==> config.mk <==
export PLATFORM = ihp-sg13g2
export DESIGN_NAME = jag_dram_bank
export DESIGN_NICKNAME = d
export VERILOG_FILES = /design/src/rtl/jag_dram_pkg.sv /design/src/rtl/jag_dram_bank.sv
export SDC_FILE = /design/constraint.sdc
export NUM_CORES = 1
export LEC_CHECK = 0
export BUFFER_PORTS_ARGS = -buffer_cell sg13g2_buf_2
export CAP_MARGIN = 5
export CELL_PAD_IN_SITES_DETAIL_PLACEMENT = 0
export CELL_PAD_IN_SITES_GLOBAL_PLACEMENT = 1
export CORE_MARGIN = 17
export CORE_UTILIZATION = 44
export CTS_CLUSTER_SIZE = 6
export DETAILED_ROUTE_END_ITERATION = 8
export GPL_ROUTABILITY_DRIVEN = 1
export GPL_TIMING_DRIVEN = 0
export MAX_ROUTING_LAYER = Metal4
export PLACE_DENSITY = 0.88
export SETUP_SLACK_MARGIN = 0.05
export SYNTH_ARGS = -nofsm -noshare
export SYNTH_HDL_FRONTEND = slang
export SYNTH_SLANG_ARGS = --single-unit
==> constraint.sdc <==
create_clock -name clk -period 1.3 [get_ports clk]
set_input_delay 0.13 -clock clk [delete_from_list [all_inputs] [get_ports clk]]
set_output_delay 0.13 -clock clk [all_outputs]
set_load 0.05 [all_outputs]
==> src/rtl/jag_dram_pkg.sv <==
// Shared types and default geometry for the page-mode DRAM responder.
package jag_dram_pkg;

    typedef enum logic [1:0] {
        IDLE     = 2'd0,
        ROW_OPEN = 2'd1,
        COL      = 2'd2,
        CBR      = 2'd3
    } bank_st_e;

    // Single-cycle events a bank reports to the shared datapath.
    typedef struct packed {
        logic access;
        logic cbr;
        logic cas_err;
        logic trcd_err;
    } bank_evt_t;

    localparam int DEF_BANKS   = 2;
    localparam int DEF_DW      = 64;
    localparam int DEF_MAW     = 11;
    localparam int DEF_ROWB    = 9;
    localparam int DEF_COLB    = 9;
    localparam int DEF_CAS_LAT = 2;
    localparam int DEF_TRCD    = 2;

    function automatic int idx_w(input int n);
        return (n > 1) ? $clog2(n) : 1;
    endfunction

endpackage

==> src/rtl/jag_dram_bank.sv <==
// One RAS/CAS pair: state machine, row latch and RAS-to-CAS delay counter.
module jag_dram_bank
    import jag_dram_pkg::*;
#(
    parameter int ROWB = DEF_ROWB,
    parameter int TRCD = DEF_TRCD
) (
    input  logic            clk,
    input  logic            rst,
    input  logic            rasl,
    input  logic            casl,
    input  logic            ras_fall,
    input  logic            ras_rise,
    input  logic            cas_fall,
    input  logic            cas_rise,
    input  logic [ROWB-1:0] ma_row,
    output logic [ROWB-1:0] row,
    output bank_evt_t       ev
);
    localparam logic [1:0] S_IDLE = IDLE;
    localparam logic [1:0] S_ROW  = ROW_OPEN;
    localparam logic [1:0] S_COL  = COL;
    localparam logic [1:0] S_CBR  = CBR;

    logic [1:0] st;
    logic [7:0] cnt;
    logic       pend;
    logic       access;

    // A lone CAS fall with RAS high may still be the first half of a CBR, so
    // it only becomes an error if CAS rises again without RAS having fallen.
    always_comb begin
        access      = (st == S_ROW) && cas_fall && !rasl;
        ev.access   = access;
        ev.trcd_err = access && (int'(cnt) < TRCD);
        ev.cbr      = (st == S_IDLE) && ras_fall && !casl;
        ev.cas_err  = pend && cas_rise;
    end

    always_ff @(posedge clk or posedge rst) begin
        if (rst) begin
            st   <= S_IDLE;
            row  <= '0;
            cnt  <= '0;
            pend <= 1'b0;
        end else begin
            if (cnt != 8'hFF) cnt <= cnt + 8'd1;
            case (st)
                S_IDLE: begin
                    if (ras_fall) begin
                        pend <= 1'b0;
                        if (!casl) st <= S_CBR;
                        else begin
                            st  <= S_ROW;
                            row <= ma_row;
                            cnt <= 8'd1;
                        end
                    end else if (cas_fall && rasl) pend <= 1'b1;
                    else if (cas_rise) pend <= 1'b0;
                end
                S_ROW:   if (ras_rise) st <= S_IDLE; else if (access) st <= S_COL;
                S_COL:   if (ras_rise) st <= S_IDLE; else if (cas_rise) st <= S_ROW;
                default: if (ras_rise) st <= S_IDLE;
            endcase
        end
    end
endmodule

# Word-level counts from Yosys, hierarchy flattened
# Index checks and enable logic that the tools add are counted.
[totals] wordCells=42 register_bits=20 input_bits=17 out_inout_bits=13
[classes] n_addsub=1 n_eq_ne=6 n_reduce_logical=15 order_cmp=1 muxes=15
[op_table] op="$mux W8" count=4
[op_table] op="$mux W2" count=7
[op_table] op="$add A8 B1 Y8 const B" count=1
[op_table] op="$lt A8 B2 Y1 const B" count=1
[op_table] op="$ne A8 B8 Y1 const B" count=1
[op_table] op="$logic_and A1 B1 Y1" count=7
[op_table] op="$ne A3 B3 Y1 const B" count=2
[op_table] op="$pmux W2 S3" count=1
[op_table] op="$reduce_and A4 Y1" count=1
[op_table] op="$reduce_bool A4 Y1" count=1
[op_table] op="$mux W1" count=3
[op_table] op="$reduce_and A3 Y1" count=1
[op_table] op="$reduce_bool A3 Y1" count=1
[op_table] op="$eq A2 B1 Y1 const B" count=1
[op_table] op="$eq A2 B2 Y1 const B" count=1
[op_table] op="$logic_not A1 Y1" count=2
[op_table] op="$logic_not A2 Y1" count=1
[op_table] op="$ne A2 B2 Y1 const B" count=1
[op_table] op="$reduce_and A2 Y1" count=1

# Depth between registers and ports, before layout
# Gate-level depths: netlist of run 1.
[logic_depth] word_depth=6 mapped_depth=4 ltp_nobuf=3

# Worst setup path after synthesis of run 1
# No wires, ideal clock.
[synth_path] kind="register -> output" from="register st[0]" to="output port ev[0] (netlist name)" t_arrival_ns=0.719 t_required_ns=1.170 path_stages_with_launch=4 path_buffers=0 setup_slack_ns=0.451 cell_sequence="dfrbpq_1 inv_1 nor4_2 and3_1"
[synth_rtl] item="from (decl)" line_no="jag_dram_bank.sv:25" rtl="logic [1:0] st;"
[synth_rtl] item="from (signal assigned)" line_no="jag_dram_bank.sv:42" rtl="st <= S_IDLE;"
[synth_rtl] item="from (signal assigned)" line_no="jag_dram_bank.sv:52" rtl="if (!casl) st <= S_CBR;"
[synth_rtl] item="from (signal assigned)" line_no="jag_dram_bank.sv:54" rtl="st <= S_ROW;"
[synth_rtl] item="to (decl)" line_no="jag_dram_bank.sv:18" rtl="output bank_evt_t ev"

==> run_results.csv, run 1 <==
group,metric,value,unit
synth,synthDistinctLibCells,25,
setup_path,slowest_delay,230,ps
power,peakVddDrop,7.779,mV
floorplanning,die_h,96.69,microns
routing,dr.pass1.iters,2,
floorplanning,dieArea,9349,sq um
synth,yosysWarningCount,1,
power,powerDensity,1107,nW/um^2
routing,wl_per_cell,24.04,microns
power,power.leakage,117.9,nW
synth,synthCells,87,
place,hpwl,2377,microns
synth,avgSynthCellArea,19.87,sq um
sta,hold_violations,0,
global_route,antenna_found_initial,0,
sta,tns,0,ps
setup_path,worstPathCellList,"inv_1, nor4_2, and3_1, buf_2",
layout,final_cells,125,
routing,metal3_length,1174,microns
sta,skew,5.231,ps
floorplanning,die_w,96.69,microns
setup_path,critPathArrivalTime,980,ps
clock_tree,root_buffer,"buf_2",
routing,top_layer,"Metal4",
synth,synth-seq-cells,20,
clock_tree,clockBufferDepth,2,
setup_path,cp-end-kind,"output port",
global_route,grt_overflow,0,
clock_tree,cts_max_level,2,
setup_path,startpoint_type,"flip-flop",
floorplanning,start_util,45.82,%
setup_path,crit_slowest_cell,"dfrbpq_2",
layout,syn2layout_area_growth,19.62,%
layout,antenna_cells,0,
routing,final_antenna_net_count,0,
sta,min_period,1108,ps
routing,routed_wl,3005,microns
sta,rsz0062_at_grt,"false",
setup_path,reg2regPathDepth,5,
setup_path,r2r_setup_slack,260,ps
setup_path,required,1170,ps
routing,drt_iter0_markers,30,
min_path,min_to,"st[1]",
min_path,worstHoldStart,"ras_rise",
sta,slew_headroom,90.52,%
layout,fin_util,54.81,%
global_route,grt_util_all_layers,6.708,%
setup_path,cp_max_fo,7,
place,gp_congestion,0.6128,
routing,wl_metal2,1818,microns
routing,wl_metal4,11,microns
clock_tree,cts_buffers,5,
sta,drv_fanout,0,
floorplanning,tap_cells,0,
sta,max_freq,0.9024,GHz
setup_path,rr_startpoint,"st[1]",
layout,nNetsFinal,144,
sta,worst_slew_pin_slew,237.6,ps
global_route,grt_max_degree,9,
sta,drv_slew,0,
setup_path,r2r-end,"row[3]",
floorplanning,rows,16,
layout,layout-drive-gt1-share,31.20,%
clock_tree,cts_sinks,20,
global_route,grt_pass1_wl,4831,microns
min_path,hold_path_depth,2,
place,portBuffers,29,
run,cap_violations,0,
floorplanning,io_pins,30,
routing,num_vias,721,
setup_path,critPathKind,"flip-flop to output port",
routing,drc,0,
sta,setup_viol,0,
place,dp_cells,120,
global_route,first_global_vias,785,
clock_tree,cts_tree,"done",
synth,syn-num-nets,104,
clock_tree,clk_pin_slew,60,ps
synth,syn_area,1729,sq um
synth,synth_seq_area_share,56.66,%
clock_tree,clk_latency,190,ps
floorplanning,core_area,3774,sq um
sta,finalCritPeriodShare,85.24,%
outcome,run_status,"completed",
routing,via_per_inst,5.768,
min_path,min_path_type,"primary input to flip-flop",
==> synth_stat cells, drive strengths merged <==
cell type  instances  area [sq um]
xor2               1         14.52
xnor2              1         14.52
nand4              1         10.89
and4               2         29.03
buf                4         47.17
a22oi              1         10.85
nand2b             3         27.22
inv                6         32.66
a21o               2         25.40
a21oi              6         54.43
o21ai              4         36.29
nand3              5         45.36
nand3b             3         38.10
nor3               4         36.29
and3               5         63.50
nor4               2         32.66
dfrbpq            20         979.8
nor2               2         18.14
mux2               9         163.3
and2               3         27.22
nand2              3         21.77
==> report_power, final <==
group          internal (mW)  total (mW)  switching (mW)
clock network         0.0765       0.198           0.122
logic                  0.304       0.746           0.442
registers               1.21        1.35           0.140
==> state kept, by name, summed over array words and instances, names as in the netlist <==
| signal | flops |
|---|---|
| row | 9 |
| cnt | 8 |
| st | 2 |
| pend | 1 |
==> cell families after synthesis <==
kind of cell | synth area share [%]
DFF | 56.66
buffers and inverters | 4.617
xor gates and xnor gates | 1.679
muxes | 9.444
and+or+nand+nor | 20.25
AOI/OAI and AO/OA | 7.343
==> placed cells by master, fill, tap and decap left out, drive strengths merged <==
| cell type | count |
|---|---|
| a21oi | 6 |
| buf | 42 |
| xnor2 | 1 |
| inv | 6 |
| mux2 | 9 |
| xor2 | 1 |
| nor3 | 4 |
| a21o | 2 |
| and4 | 2 |
| nand3 | 5 |
| nor4 | 2 |
| o21ai | 4 |
| and3 | 5 |
| nand2b | 3 |
| dfrbpq | 20 |
| nor2 | 2 |
| nand3b | 3 |
| nand4 | 1 |
| and2 | 3 |
| nand2 | 3 |
| a22oi | 1 |
==> final cells by class <==
| cell class | count | area [sq um] |
|---|---|---|
| Sequential cell | 20 | 981.6 |
| Fill cell | 213 | 1706 |
| Clock buffer | 5 | 45.36 |
| Buffer | 4 | 47.17 |
| Timing Repair Buffer | 33 | 292.1 |
| Multi-Input combinational cell | 57 | 669.5 |
| Inverter | 6 | 32.66 |
==> layer usage <==
metal   up-vias  GRT usage, %
Metal2      318         12.79
Metal3        4         7.174
Metal4        0             0
Metal5        -             -
Metal1      399             -
==> stage by stage <==
step / hold WS (ps) / area, sq um / setup slack (ps) / total power [mW]
global placement: 286.7 / 1992 / 346.3 / 2.083
floorplan: 211.2 / 1729 / 451.0 / 1.882
CTS: 82.24 / 2067 / 125.4 / 2.311
global route: 78.92 / 2068 / 96.60 / 2.403
finish: 90.25 / 2068 / 191.9 / 2.290
detailed placement: 290.3 / 2021 / 265.2 / 2.114
==> critical path: cells and delay by family, from the launching register on <==
family        cells  cell delay, ps
simple gates      2             360
flops             1             230
buf+inv           2             190
==> how the worst max path moves through the flow <==
stage / start / cells after the start / slack (ps) / to
after floorplan: st[0] / 3 / 450 / ev[0]
after global placement: st[0] / 4 / 350 / ev[0]
after detailed placement: st[1] / 5 / 270 / row[7]
after CTS: st[0] / 4 / 130 / ev[0]
after global routing: st[0] / 4 / 100 / ev[0]
final: st[0] / 4 / 190 / ev[0]
==> what timing repair did <==
action,CTS,global route
hold buffers,0,0
endpoints found under the setup margin,0,1
resized for setup,0,1
setup buffers,0,0
Power figures use the tool's default switching activity.
==> run 2, diff against run 1 <==
--- a/constraint.sdc
+++ b/constraint.sdc
@@ -3,2 +3,2 @@
 set_output_delay 0.13 -clock clk [all_outputs]
-set_load 0.05 [all_outputs]
+set_load 0.02 [all_outputs]
==> run 2 against run 1 <==
Power down 7.7%. Via count unchanged. Sequential share of layout area about the same. Critical path depth unchanged. Clock-buffer cell count unchanged. Clock skew unchanged.
==> run_results.csv, run 2 (same netlist as run 1, synthesis figures left out) <==
group,metric,value,unit
clock_tree,ctsHoldBuffers,0,
setup_path,startpoint_type,"flip-flop",
global_route,first_global_vias,785,
power,p_int,1.580,mW
clock_tree,clk_pin_slew,60,ps
global_route,grt_util_all_layers,6.708,%
floorplanning,tap_cells,0,
outcome,run_status,"completed",
layout,fin_util,54.76,%
layout,top_register,"row",
min_path,min_path_type,"primary input to flip-flop",
power,pwr-share-clk,9.4,%
setup_path,cp-end-kind,"output port",
layout,syn2layout_area_growth,19.52,%
global_route,antenna_found_initial,0,
layout,nNetsFinal,144,
routing,wl_per_cell,24.04,microns
layout,largest_reg_flops,9,
power,powerDensity,1023,nW/um^2
run,cap_violations,0,
clock_tree,root_buffer,"buf_2",
routing,routed_wl,3005,microns
routing,num_vias,721,
place,portBuffers,29,
clock_tree,clockBufferDepth,2,
global_route,grt_max_degree,9,
place,hpwl,2377,microns
clock_tree,cts_tree,"done",
sta,drv_fanout,0,
routing,dr.pass1.iters,2,
clock_tree,cts_sinks,20,
power,combPwrFrac,27.1,%
layout,final_cells,125,
global_route,grt_overflow,0,
sta,max_freq,0.8994,GHz
layout,antenna_cells,0,
power,p_sw_share,25.31,%
place,gp_congestion,0.6128,
floorplanning,io_pins,30,
floorplanning,dieArea,9349,sq um
sta,hold_violations,0,
sta,min_period,1112,ps
clock_tree,cts_setup_buffers,0,
floorplanning,die_w,96.69,microns
sta,drv_slew,0,
sta,setup_viol,0,
setup_path,cp_max_fo,7,
power,peakVddDrop,7.011,mV
routing,via_per_inst,5.768,
layout,layout-drive-gt1-share,30.40,%
sta,finalCritPeriodShare,85.53,%
floorplanning,die_h,96.69,microns
sta,skew,5.231,ps
power,p_switching,0.5352,mW
sta,rsz0062_at_grt,"false",
clock_tree,cts_max_level,2,
power,total_power,2.115,mW
layout,reg_top3,"row x9, cnt x8, st x2",
layout,layout_commonest_cell,"buf_2",
sta,worst_slew_pin_slew,237.4,ps
clock_tree,clk_latency,190,ps
power,p_seq_share,63.5,%
place,dp_cells,120,
routing,drc,0,
global_route,grt_pass1_wl,4831,microns
clock_tree,cts_buffers,5,
setup_path,required,1170,ps
sta,tns,0,ps
floorplanning,core_area,3774,sq um
clock_tree,cts.repair.resized,0,
layout,layout.cells.most_common_list,"buf_2, dfrbpq_1, mux2_1",
min_path,worstHoldStart,"ras_rise",
setup_path,rr_startpoint,"st[1]",
power,power.leakage,118.3,nW
setup_path,critPathKind,"flip-flop to output port",
sta,slew_headroom,90.53,%
routing,final_antenna_net_count,0,
floorplanning,rows,16,
routing,drt_iter0_markers,30,
setup_path,critPathArrivalTime,980,ps
setup_path,startpoint,"st[0]",
floorplanning,start_util,45.82,%
==> run 2: changes by cell type in the layout (fill, tap and decap cells not counted) <==
cell,delta
dfrbpq_1,+1
dfrbpq_2,-1
==> run 2: final cells by class <==
type	instances	area (sq um)
buffer	4	47.17
clock buffer	5	45.36
fill	212	1707
inverter	6	32.66
multi-input combinational	57	669.5
sequential	20	979.8
timing repair buffer	33	292.1
==> run 2: routing by layer <==
metal,part of all wire [%],vias to the layer above,global-route usage [%],wire [microns]
Metal1,-,399,-,-
Metal2,61,318,12.79,1819
Metal3,39,4,7.174,1174
Metal4,0.37,0,0,11
Metal5,0,-,-,0
==> run 2: path summary, 6_finish.rpt <==
| kind | endpoint | slack, ps | depth (start not counted) |
|---|---|---|---|
| worst max-delay path | ev[0] | 190 | 4 |
| worst min-delay path | st[1] | 90 | 2 |
| worst max register to register | row[3] | 260 | 5 |
| worst min register to register | row[1] | 320 | 1 |
| max in group asynchronous | row[1] | 690 | 4 |
| min in group asynchronous | row[6] | 300 | 3 |
==> run 2: critical path, stage by stage (launching register included) <==
cell,delay (ps)
dfrbpq_1,260
inv_1,70
nor4_2,210
and3_1,160
buf_2,100
==> run 2: power by group through the flow <==
stage | clock network (mW) | logic, mW | registers, mW
final | 0.198 | 0.574 | 1.34
after global routing | 0.230 | 0.628 | 1.37
after CTS | 0.207 | 0.585 | 1.35
after detailed placement | 0 | 0.581 | 1.36
after global placement | 0 | 0.560 | 1.35
after floorplan | 0 | 0.309 | 1.41
==> run 2: stage by stage <==
| step | cell area, sq um | worst slack, ps | hold slack, ps |
|---|---|---|---|
| final | 2067 | 188.1 | 90.25 |
| after global routing | 2067 | 88.53 | 78.92 |
| after CTS | 2067 | 171.1 | 82.24 |
| after detailed placement | 2021 | 265.2 | 290.3 |
| after global placement | 1992 | 376.0 | 286.7 |
| after floorplan | 1729 | 460.9 | 211.2 |
